$ cat config.mk
export PLATFORM = asap7
export DESIGN_NAME = mem_write
export DESIGN_NICKNAME = d
export VERILOG_FILES = /design/src/rtl/mem_write.sv
export SDC_FILE = /design/constraint.sdc
export NUM_CORES = 1
export LEC_CHECK = 0
export ABC_AREA = 1
export BUFFER_PORTS_ARGS = -buffer_cell BUFx2_ASAP7_75t_R
export CAP_MARGIN = 20
export CELL_PAD_IN_SITES_DETAIL_PLACEMENT = 0
export CELL_PAD_IN_SITES_GLOBAL_PLACEMENT = 1
export CORE_MARGIN = 1
export CORE_UTILIZATION = 46
export CORNER = TC
export CTS_BUF_LIST = BUFx8_ASAP7_75t_R BUFx16f_ASAP7_75t_R
export DETAILED_ROUTE_END_ITERATION = 16
export GPL_TIMING_DRIVEN = 1
export PLACE_DENSITY_LB_ADDON = 0.1
export SYNTH_ARGS = -nofsm -noshare
export SYNTH_HDL_FRONTEND = slang
export SYNTH_SLANG_ARGS = --single-unit
$ cat constraint.sdc
# times in ps, capacitances in fF
create_clock -name clk -period 310 [get_ports clk]
set_clock_uncertainty 10 [all_clocks]
set_input_delay 93 -clock clk [delete_from_list [all_inputs] [get_ports clk]]
set_output_delay 93 -clock clk [all_outputs]
set_load 2 [all_outputs]
$ cat src/rtl/mem_write.sv
// ---------------------------------------------------------------------------
// mem_write -- SPI (mode 0) page-program style write master.
//
// On a start request in IDLE it latches the address, data and size, then
// serialises command 0x02, a 24-bit address (MSB byte first) and 1, 2 or 4
// data bytes (little-endian byte order, each byte MSB first). sclk runs at
// clk/2. mosi only changes on the edge that drives sclk low. One extra cycle
// of chip-select hold follows the last bit, then write_done is raised. It
// stays high until start_write is seen low.
//
// Ports
//   clk            in   system clock, rising edge
//   rst_n          in   synchronous active-low reset
//   start_write    in   level request, sampled in IDLE
//   target_address in   [23:0] byte address, latched at start
//   write_data     in   [31:0] store data, latched at start (byte 0 = [7:0])
//   write_size     in   [1:0] 00 = 1 byte, 01 = 2 bytes, 1x = 4 bytes
//   write_done     out  completion flag
//   busy           out  transaction in progress
//   sclk           out  SPI clock
//   mosi           out  SPI data out
//   cs             out  SPI chip select, active-low
// ---------------------------------------------------------------------------
module mem_write (
    input  logic        clk,
    input  logic        rst_n,
    input  logic        start_write,
    input  logic [23:0] target_address,
    input  logic [31:0] write_data,
    input  logic [1:0]  write_size,
    output logic        write_done,
    output logic        busy,
    output logic        sclk,
    output logic        mosi,
    output logic        cs
);

    typedef enum logic [1:0] {
        IDLE   = 2'd0,
        SHIFT  = 2'd1,
        FINISH = 2'd2,
        DONE   = 2'd3
    } state_t;

    // Index of the final bit in the stream: 32 + 8*N - 1.
    localparam logic [6:0] LAST_BYTE = 7'd39;
    localparam logic [6:0] LAST_HALF = 7'd47;
    localparam logic [6:0] LAST_WORD = 7'd63;

    state_t      state_q,    state_d;
    logic [6:0]  bit_cnt_q,  bit_cnt_d;
    logic [6:0]  last_bit_q, last_bit_d;
    logic [63:0] shreg_q,    shreg_d;
    logic        cs_q,       cs_d;
    logic        sclk_q,     sclk_d;
    logic        mosi_q,     mosi_d;
    logic        busy_q,     busy_d;
    logic        done_q,     done_d;

    // Full stream, left-aligned so the current bit is always shreg[63].
    // Byte writes only ever shift out the first data byte.
    logic [63:0] load_vec;
    assign load_vec = {8'h02, target_address,
                       write_data[7:0],   write_data[15:8],
                       write_data[23:16], write_data[31:24]};

    always_comb begin
        // NOTE: every _d gets its hold value first, so no path through the
        // case below can leave one unassigned and infer a latch.
        state_d    = state_q;
        bit_cnt_d  = bit_cnt_q;
        last_bit_d = last_bit_q;
        shreg_d    = shreg_q;
        cs_d       = cs_q;
        sclk_d     = sclk_q;
        mosi_d     = mosi_q;
        busy_d     = busy_q;
        done_d     = done_q;

        unique case (state_q)
            IDLE: begin
                if (start_write) begin
                    shreg_d   = load_vec;
                    bit_cnt_d = 7'd0;
                    unique case (write_size)
                        2'b00:   last_bit_d = LAST_BYTE;
                        2'b01:   last_bit_d = LAST_HALF;
                        default: last_bit_d = LAST_WORD;
                    endcase
                    cs_d    = 1'b0;
                    sclk_d  = 1'b0;
                    mosi_d  = load_vec[63];
                    busy_d  = 1'b1;
                    state_d = SHIFT;
                end
            end

            SHIFT: begin
                if (!sclk_q) begin
                    // Low phase ends: raise sclk, mosi held.
                    sclk_d = 1'b1;
                end else if (bit_cnt_q == last_bit_q) begin
                    // Last high phase ends: sclk low, hold cs one more cycle.
                    sclk_d  = 1'b0;
                    state_d = FINISH;
                end else begin
                    // Falling sclk is the only point mosi advances.
                    sclk_d    = 1'b0;
                    bit_cnt_d = bit_cnt_q + 7'd1;
                    shreg_d   = {shreg_q[62:0], 1'b0};
                    mosi_d    = shreg_q[62];
                end
            end

            FINISH: begin
                cs_d    = 1'b1;
                sclk_d  = 1'b0;
                mosi_d  = 1'b0;
                busy_d  = 1'b0;
                done_d  = 1'b1;
                state_d = DONE;
            end

            DONE: begin
                // A held request keeps the flag up and cannot retrigger.
                if (!start_write) begin
                    done_d  = 1'b0;
                    state_d = IDLE;
                end
            end

            default: state_d = IDLE;
        endcase
    end

    always_ff @(posedge clk) begin
        if (!rst_n) begin
            state_q    <= IDLE;
            bit_cnt_q  <= 7'd0;
            last_bit_q <= LAST_WORD;
            shreg_q    <= 64'd0;
            cs_q       <= 1'b1;
            sclk_q     <= 1'b0;
            mosi_q     <= 1'b0;
            busy_q     <= 1'b0;
            done_q     <= 1'b0;
        end else begin
            // NOTE: non-blocking updates so every flop samples the values
            // from before this edge, regardless of statement order.
            state_q    <= state_d;
            bit_cnt_q  <= bit_cnt_d;
            last_bit_q <= last_bit_d;
            shreg_q    <= shreg_d;
            cs_q       <= cs_d;
            sclk_q     <= sclk_d;
            mosi_q     <= mosi_d;
            busy_q     <= busy_d;
            done_q     <= done_d;
        end
    end

    assign write_done = done_q;
    assign busy       = busy_q;
    assign sclk       = sclk_q;
    assign mosi       = mosi_q;
    assign cs         = cs_q;

endmodule

* After elaboration in Yosys (flattened, before gate mapping)
Cells that the tools add are included.
Word-level totals: register bits 84, input port bits 61, output and inout port bits 5, word-level logic and storage cells 58
Cells by class: add/sub/neg operators 1, equality and inequality tests 10, mux-type cells 25, reduce and logical (&&, ||, !) cells 13
Operator list (number):
- 63-bit 2-to-1 mux | 3
- 63-bit case mux with 2 select lines | 1
- 7-bit 2-to-1 mux | 3
- 7-bit case mux with 2 select lines | 1
- 4-bit AND reduction | 3
- 2-bit != test (second input constant) | 5
- 5-bit case mux with 2 select lines | 1
- 2-bit 2-to-1 mux | 4
- 2-bit case mux with 4 select lines | 1
- 2-bit AND reduction | 4
- 7-bit by 1-bit adder with 7-bit output (second input constant) | 1
- 7-bit == test | 1
- 1-bit 2-to-1 mux | 6
- 1-bit case mux with 2 select lines | 3
- 1-bit case mux with 3 select lines | 2
- 2-bit nonzero test | 3
- 2-bit by 1-bit == test with 1-bit output (second input constant) | 2
- 2-bit == test (second input constant) | 2
- 2-bit logical NOT | 2
- 3-bit nonzero test | 1

* Logic depth before layout (Yosys ltp)
Gate-level depths: netlist of the first run.
depth in word-level cells 4, mapped depth 10, depth with buffers taken out 8

* Worst setup path before layout of the first run
OpenSTA, ideal clock, no wires.
path type input to register, start input port start_write, end register shreg_q[59], data arrival time 260.2 ps, data required time 278.5 ps, setup slack 18.3 ps, cell stages on the path 7, path buffers 1, cell sequence INVx1 -> NAND3x1 -> NAND3x1 -> AOI21x1 -> BUFx3 -> NAND2x1 -> AOI21x1
Between the ends: longest elaborated chain between the ends 2
Ends and longest elaborated chain:
- start, declared | RTL line 27 | input logic start_write,
- 2-bit != test (no source line)
- 4-bit AND reduction (no source line)
- end signal, assigned | RTL line 153 | shreg_q <= shreg_d;
- end, declared | RTL line 53 | logic [63:0] shreg_q, shreg_d;
No other way between the ends. A chain may end at the register's enable or synchronous reset.

* Final worst setup path of the first run
start register state_q[1], end register shreg_q[25]
Between the ends: longest elaborated chain between the ends 3, elaborated cells between the ends (all ways) 8
Ends and longest elaborated chain:
- start, declared | RTL line 50 | state_t state_q, state_d;
- start signal, assigned | RTL line 150 | state_q <= state_d;
- 2-bit by 1-bit == test with 1-bit output / 2-bit logical NOT (equally long branches) | RTL line 80 | unique case (state_q)
- 2-bit != test (no source line) / 2-bit nonzero test (equally long branches)
- 4-bit AND reduction (no source line)
Parallel ways exist; a longest one is shown, timed or not.

==> impl_metrics.py, run 1 <==
metrics = {
    "status": {
        "status": "finished clean",
    },
    "global_route": {
        "grt_pass1_vias": 4246,
        "grt_max_degree": 87,
        "overflow": 0,
        "track_usage_pct": 6.99,
        "grt_pass1_wl_mm": 1.81,
    },
    "critical_path": {
        "critPathLaunchType": "register",
        "cp_max_fo": 56,
        "worstPathRequired_ps": 341,
        "path_class": "reg2reg",
        "endpoint_kind": "register",
        "arrival_ps": 327,
    },
    "clocking": {
        "clk_latency_ps": 53,
        "clock_sinks": 79,
        "post_cts_resize_count": 0,
        "clockBufferDepth": 2,
        "cts_hold_buf": 0,
        "ctsHtreeMaxLevel": 3,
        "cts_made_buffers": 9,
        "root_buffer": "BUFx8",
        "postCtsSetupRepairBufs": 0,
        "clk_pin_slew_ps": 16,
        "cts_tree": "done",
    },
    "run": {
        "drv_cap": 0,
    },
    "route": {
        "dr_total_vias": 4287,
        "post-route-drc-count": 0,
        "drt_pre_antenna_iters": 3,
        "drt-initial-drc-count": 65,
        "final_antenna_net_count": 0,
        "drt-vias-per-instance": 6.14,
        "wirelength_mm": 1.07,
        "wl_per_cell_um": 1.53,
    },
    "die": {
        "die_w_um": 14.0,
        "io-pin-count": 66,
        "rows": 44,
        "dieArea_um2": 197,
        "start_util_pct": 46.8,
        "coreArea_um2": 142,
        "dieHeight_um": 14.0,
    },
    "synthesis": {
        "syn_area_per_cell_um2": 0.122,
        "synth-seq-area-share_pct": 34.5,
        "synth_top_area_share_pct": 34.5,
        "syn_area_um2": 66.7,
        "synthCells": 547,
        "ys_types": 24,
        "ys_ff_latch": 79,
        "synth_warnings": 1,
        "synth.area.top_cells": "DFFHQNx1 35%, NOR2x1 18%, OAI21x1 12%",
        "yosys.area.top_type": "DFFHQNx1",
        "syn_nets": 608,
    },
    "timing": {
        "worst_pin_slew_ps": 121,
        "drv_slew": 0,
        "finalCritPeriodShare_pct": 95.4,
        "relSlewSlack_pct": 62.1,
        "min_period_ps": 296,
        "rsz0062_at_grt": "no",
        "final.setup.tns_ps": 0,
        "fmax_ghz": 3.38,
        "setup_viol_count_final": 0,
        "finalHoldViolCount": 0,
    },
    "power_and_ir_drop": {
        "cellPowerDensity_nw_per_um2": 10800,
        "p_leak_uw": 0.0600,
        "total_power_uw": 811,
        "ir_worst_vdd_uv": 3220,
    },
    "layout": {
        "regArea_um2": 23.0,
        "fillers": 788,
        "post-route-util_pct": 52.8,
        "drive_above_1_share_pct": 27.9,
        "diodes": 0,
        "final_cell_mix": "139 x NOR2x1, 79 x DFFHQNx1, 67 x OAI21x1",
        "syn2layout_area_growth_pct": 12.8,
        "multi_input_area_um2": 38.7,
        "finalNonFillerCells": 698,
        "nets": 666,
        "layout_commonest_cell": "NOR2x1",
    },
    "hold_path": {
        "hold_path.class": "reg2reg",
    },
    "place": {
        "dp.final_hpwl_um": 735,
        "numPortBuffers": 65,
        "dp.cells": 682,
        "routabilityCongestion": 0.516,
    },
}
-- routing by layer --
| layer | share of wire [%] | wire [um] | up-vias | GRT usage, % |
|---|---|---|---|---|
| M1 | - | - | 1860 | - |
| M2 | 44 | 467 | 2253 | 15.8 |
| M3 | 46 | 487 | 129 | 13.4 |
| M4 | 7.0 | 75 | 45 | 2.51 |
| M5 | 3.4 | 36 | 0 | 2.53 |
| M6 | 0 | 0 | 0 | 0 |
| M7 | 0 | 0 | - | 0 |
-- flip-flops by register name, summed over array words and instances (netlist names) --
register,flops
last_bit_q,2
cs,1
state_q,2
shreg_q,63
write_done,1
sclk,1
busy,1
bit_cnt_q,7
mosi,1
-- cell usage after synthesis, drive strengths merged --
cell	n
NOR2	140
DFFHQN	79
OAI21	67
AO21	61
AND2	59
BUF	38
NAND2	33
INV	29
AOI21	21
NOR3	4
OA21	4
NAND3	3
OR3	2
XNOR2	2
XOR2	2
AO221	1
AO22	1
OR2	1
-- path summary, 6_finish.rpt --
check / from / endpoint / slack [ps] / depth (start not counted)
worst min-delay path: mosi / mosi / 55 / 3
worst max-delay path: state_q[1] / shreg_q[25] / 14 / 7
worst min register to register: mosi / mosi / 55 / 3
worst max register to register: state_q[1] / shreg_q[25] / 14 / 7
-- kinds of logic after synthesis --
family,count (synthesis),share of synthesized area (%)
buffers and inverters,67,7.39
XOR/XNOR,4,0.962
AO/OA/AOI/OAI,155,24.4
flip-flops,79,34.5
AND/OR/NAND/NOR,242,32.7
-- stage by stage --
stage,setup slack [ps],hold slack [ps],area [um2]
3_3_place_gp,15.3,53.5,72.8
6_report,14.1,54.7,75.2
5_1_grt,5.44,58.6,75.2
4_1_cts,15.8,55.6,75.2
2_1_floorplan,18.3,59.4,66.7
3_5_place_dp,13.7,55.1,72.8
-- worst max-delay path, cell delays in order, from the launching register on --
cell	delay, ps
DFFHQNx1	70
NAND2x1	31
NOR2x1	22
NOR3x1	19
OAI21x1	22
BUFx10	39
AND2x2	38
NOR2x1	12
-- layout make-up --
type,count,area share [%]
clock buffer,12,2.99
clock inverter,4,0.271
inverter,29,1.73
multi-input combinational,401,51.5
sequential,79,30.6
tap,88,3.41
timing repair buffer,85,9.50
-- power breakdown --
group,switching [uW],internal (uW)
sequential,17.8,341
combinational,109,91.8
clock,106,145
total,233,578
Note: power is estimated with default switching activity, not from simulation.
==> inputs of run 2 (changes only) <==
PLACE_DENSITY_LB_ADDON = 0.25   (was 0.1)
SLEW_MARGIN = 5   (was unset)
==> impl_metrics.py, run 2 (synthesized netlist as in run 1, its figures left out) <==
metrics = {
    "timing": {
        "worst_hold_slack_ps": 55.3,
        "final.setup.tns_ps": 0,
        "drv_slew": 0,
        "fmax_ghz": 3.37,
        "finalHoldViolCount": 0,
        "setup_ws_ps": 13.1,
        "min_period_ps": 297,
        "finalCritPeriodShare_pct": 95.8,
        "setup_viol_count_final": 0,
        "worst_pin_slew_ps": 118,
        "relSlewSlack_pct": 63.0,
        "rsz0062_at_grt": "no",
    },
    "clocking": {
        "ctsHtreeMaxLevel": 3,
        "root_buffer": "BUFx8",
        "clock_sinks": 79,
        "cts_hold_buf": 0,
        "clockBufferDepth": 2,
        "cts_tree": "done",
        "clk_pin_slew_ps": 16,
        "clk_latency_ps": 53,
        "cts_made_buffers": 9,
    },
    "die": {
        "io-pin-count": 66,
        "dieHeight_um": 14.0,
        "start_util_pct": 46.8,
        "rows": 44,
        "coreArea_um2": 142,
        "die_w_um": 14.0,
        "dieArea_um2": 197,
    },
    "route": {
        "drt_pre_antenna_iters": 3,
        "post-route-drc-count": 0,
        "final_antenna_net_count": 0,
        "drt-vias-per-instance": 6.19,
        "wirelength_mm": 1.06,
        "dr_total_vias": 4312,
        "drt-initial-drc-count": 71,
        "wl_per_cell_um": 1.52,
    },
    "power_and_ir_drop": {
        "comb_power_share_pct": 25.0,
        "p_int_uw": 568,
        "cellPowerDensity_nw_per_um2": 10700,
        "sequentialPowerShare_pct": 44.9,
        "ir_worst_vdd_uv": 2940,
        "p_clk_share_pct": 30.1,
        "p_leak_uw": 0.0596,
        "swShare_pct": 29.1,
        "power_switching_uw": 234,
    },
    "global_route": {
        "track_usage_pct": 7.03,
        "grt_pass1_wl_mm": 1.81,
        "grt_pass1_vias": 4228,
        "overflow": 0,
        "grt_max_degree": 61,
    },
    "critical_path": {
        "path_class": "reg2reg",
        "worstPathRequired_ps": 348,
        "cp_cell_sequence": "INVx3 -> NAND2x2 -> BUFx6f -> BUFx10 -> NOR2x1 -> AO21x1 -> OAI21x1 -> NOR2x1",
        "cpPeakStageDelay_ps": 73,
        "critPathLaunchType": "register",
        "arrival_ps": 334,
        "slowest_stage": "DFFHQNx1",
        "crit_top_cell": "NOR2x1",
        "endpoint_kind": "register",
        "cp_max_fo": 57,
    },
    "layout": {
        "postLayoutCellArea_um2": 75.0,
        "finalNonFillerCells": 697,
        "layout_commonest_cell": "NOR2x1",
        "fillers": 782,
        "top_register": "shreg_q",
        "reg.largest.list": "shreg_q: 63 flops, bit_cnt_q: 7 flops",
        "largest_reg_flops": 63,
        "final_cell_mix": "139 x NOR2x1, 79 x DFFHQNx1, 67 x OAI21x1",
        "nets": 665,
        "drive_above_1_share_pct": 27.6,
        "multi_input_area_um2": 38.7,
        "diodes": 0,
        "regArea_um2": 23.0,
        "syn2layout_area_growth_pct": 12.5,
    },
    "place": {
        "routabilityCongestion": 0.518,
        "place_ws_ps": 12.9,
        "dpl_cell_area_um2": 72.6,
        "dp.cells": 681,
        "dp.final_hpwl_um": 736,
        "numPortBuffers": 65,
    },
    "status": {
        "status": "finished clean",
    },
    "run": {
        "drv_cap": 0,
    },
    "hold_path": {
        "hold_path.class": "reg2reg",
    },
}
-- run 2: cell count changes in the layout (fill, tap and decap cells not counted), sizes merged --
cell and delta:
BUF -2, INV +1
-- run 2: metal layers --
| layer | wire (um) | vias to the layer above | track usage [%] |
|---|---|---|---|
| M7 | 0 | - | 0 |
| M6 | 0 | 0 | 0 |
| M5 | 30 | 0 | 1.82 |
| M4 | 96 | 36 | 3.54 |
| M3 | 483 | 144 | 13.0 |
| M2 | 448 | 2274 | 16.1 |
| M1 | - | 1858 | - |
-- run 2: stage by stage --
step	utilization, %	total power [uW]
5_1_grt	52.7	829
4_1_cts	52.6	809
3_3_place_gp	51.0	569
3_5_place_dp	51.0	570
6_report	52.7	801
2_1_floorplan	-	550
-- run 2: critical path, delay by kind of cell (launching register included) --
| family | cells | cell delay [ps] |
|---|---|---|
| flip-flops | 1 | 73 |
| buffers and inverters | 3 | 91 |
| AND/OR/NAND/NOR | 3 | 53 |
| AO/OA/AOI/OAI | 2 | 44 |
-- run 2: repair_timing --
item / CTS / global route
setup buffers: 0 / 0
resized for setup: 0 / 2
setup endpoints to repair: 0 / 14
-- run 2: final timing paths --
path / slack, ps / end / start / cells past startpoint
worst min-delay path: 55 / mosi / mosi / 3
worst max-delay path: 13 / shreg_q[48] / state_q[0] / 8
worst max register to register: 13 / shreg_q[48] / state_q[0] / 8
worst min register to register: 55 / mosi / mosi / 3
-- run 2: power groups by stage --
stage / clock [uW] / combinational (uW) / sequential [uW]
finish: 241 / 201 / 360
global route: 256 / 212 / 361
CTS: 248 / 202 / 360
detailed placement: 0 / 201 / 369
global placement: 0 / 199 / 369
floorplan: 0 / 183 / 367
-- run 2: layout make-up --
cell class,count,share of cell area (%)
Timing Repair Buffer,84,9.41
Inverter,29,1.73
Tap cell,88,3.42
Clock buffer,11,2.76
Clock inverter,5,0.350
Multi-Input combinational cell,401,51.6
Sequential cell,79,30.7
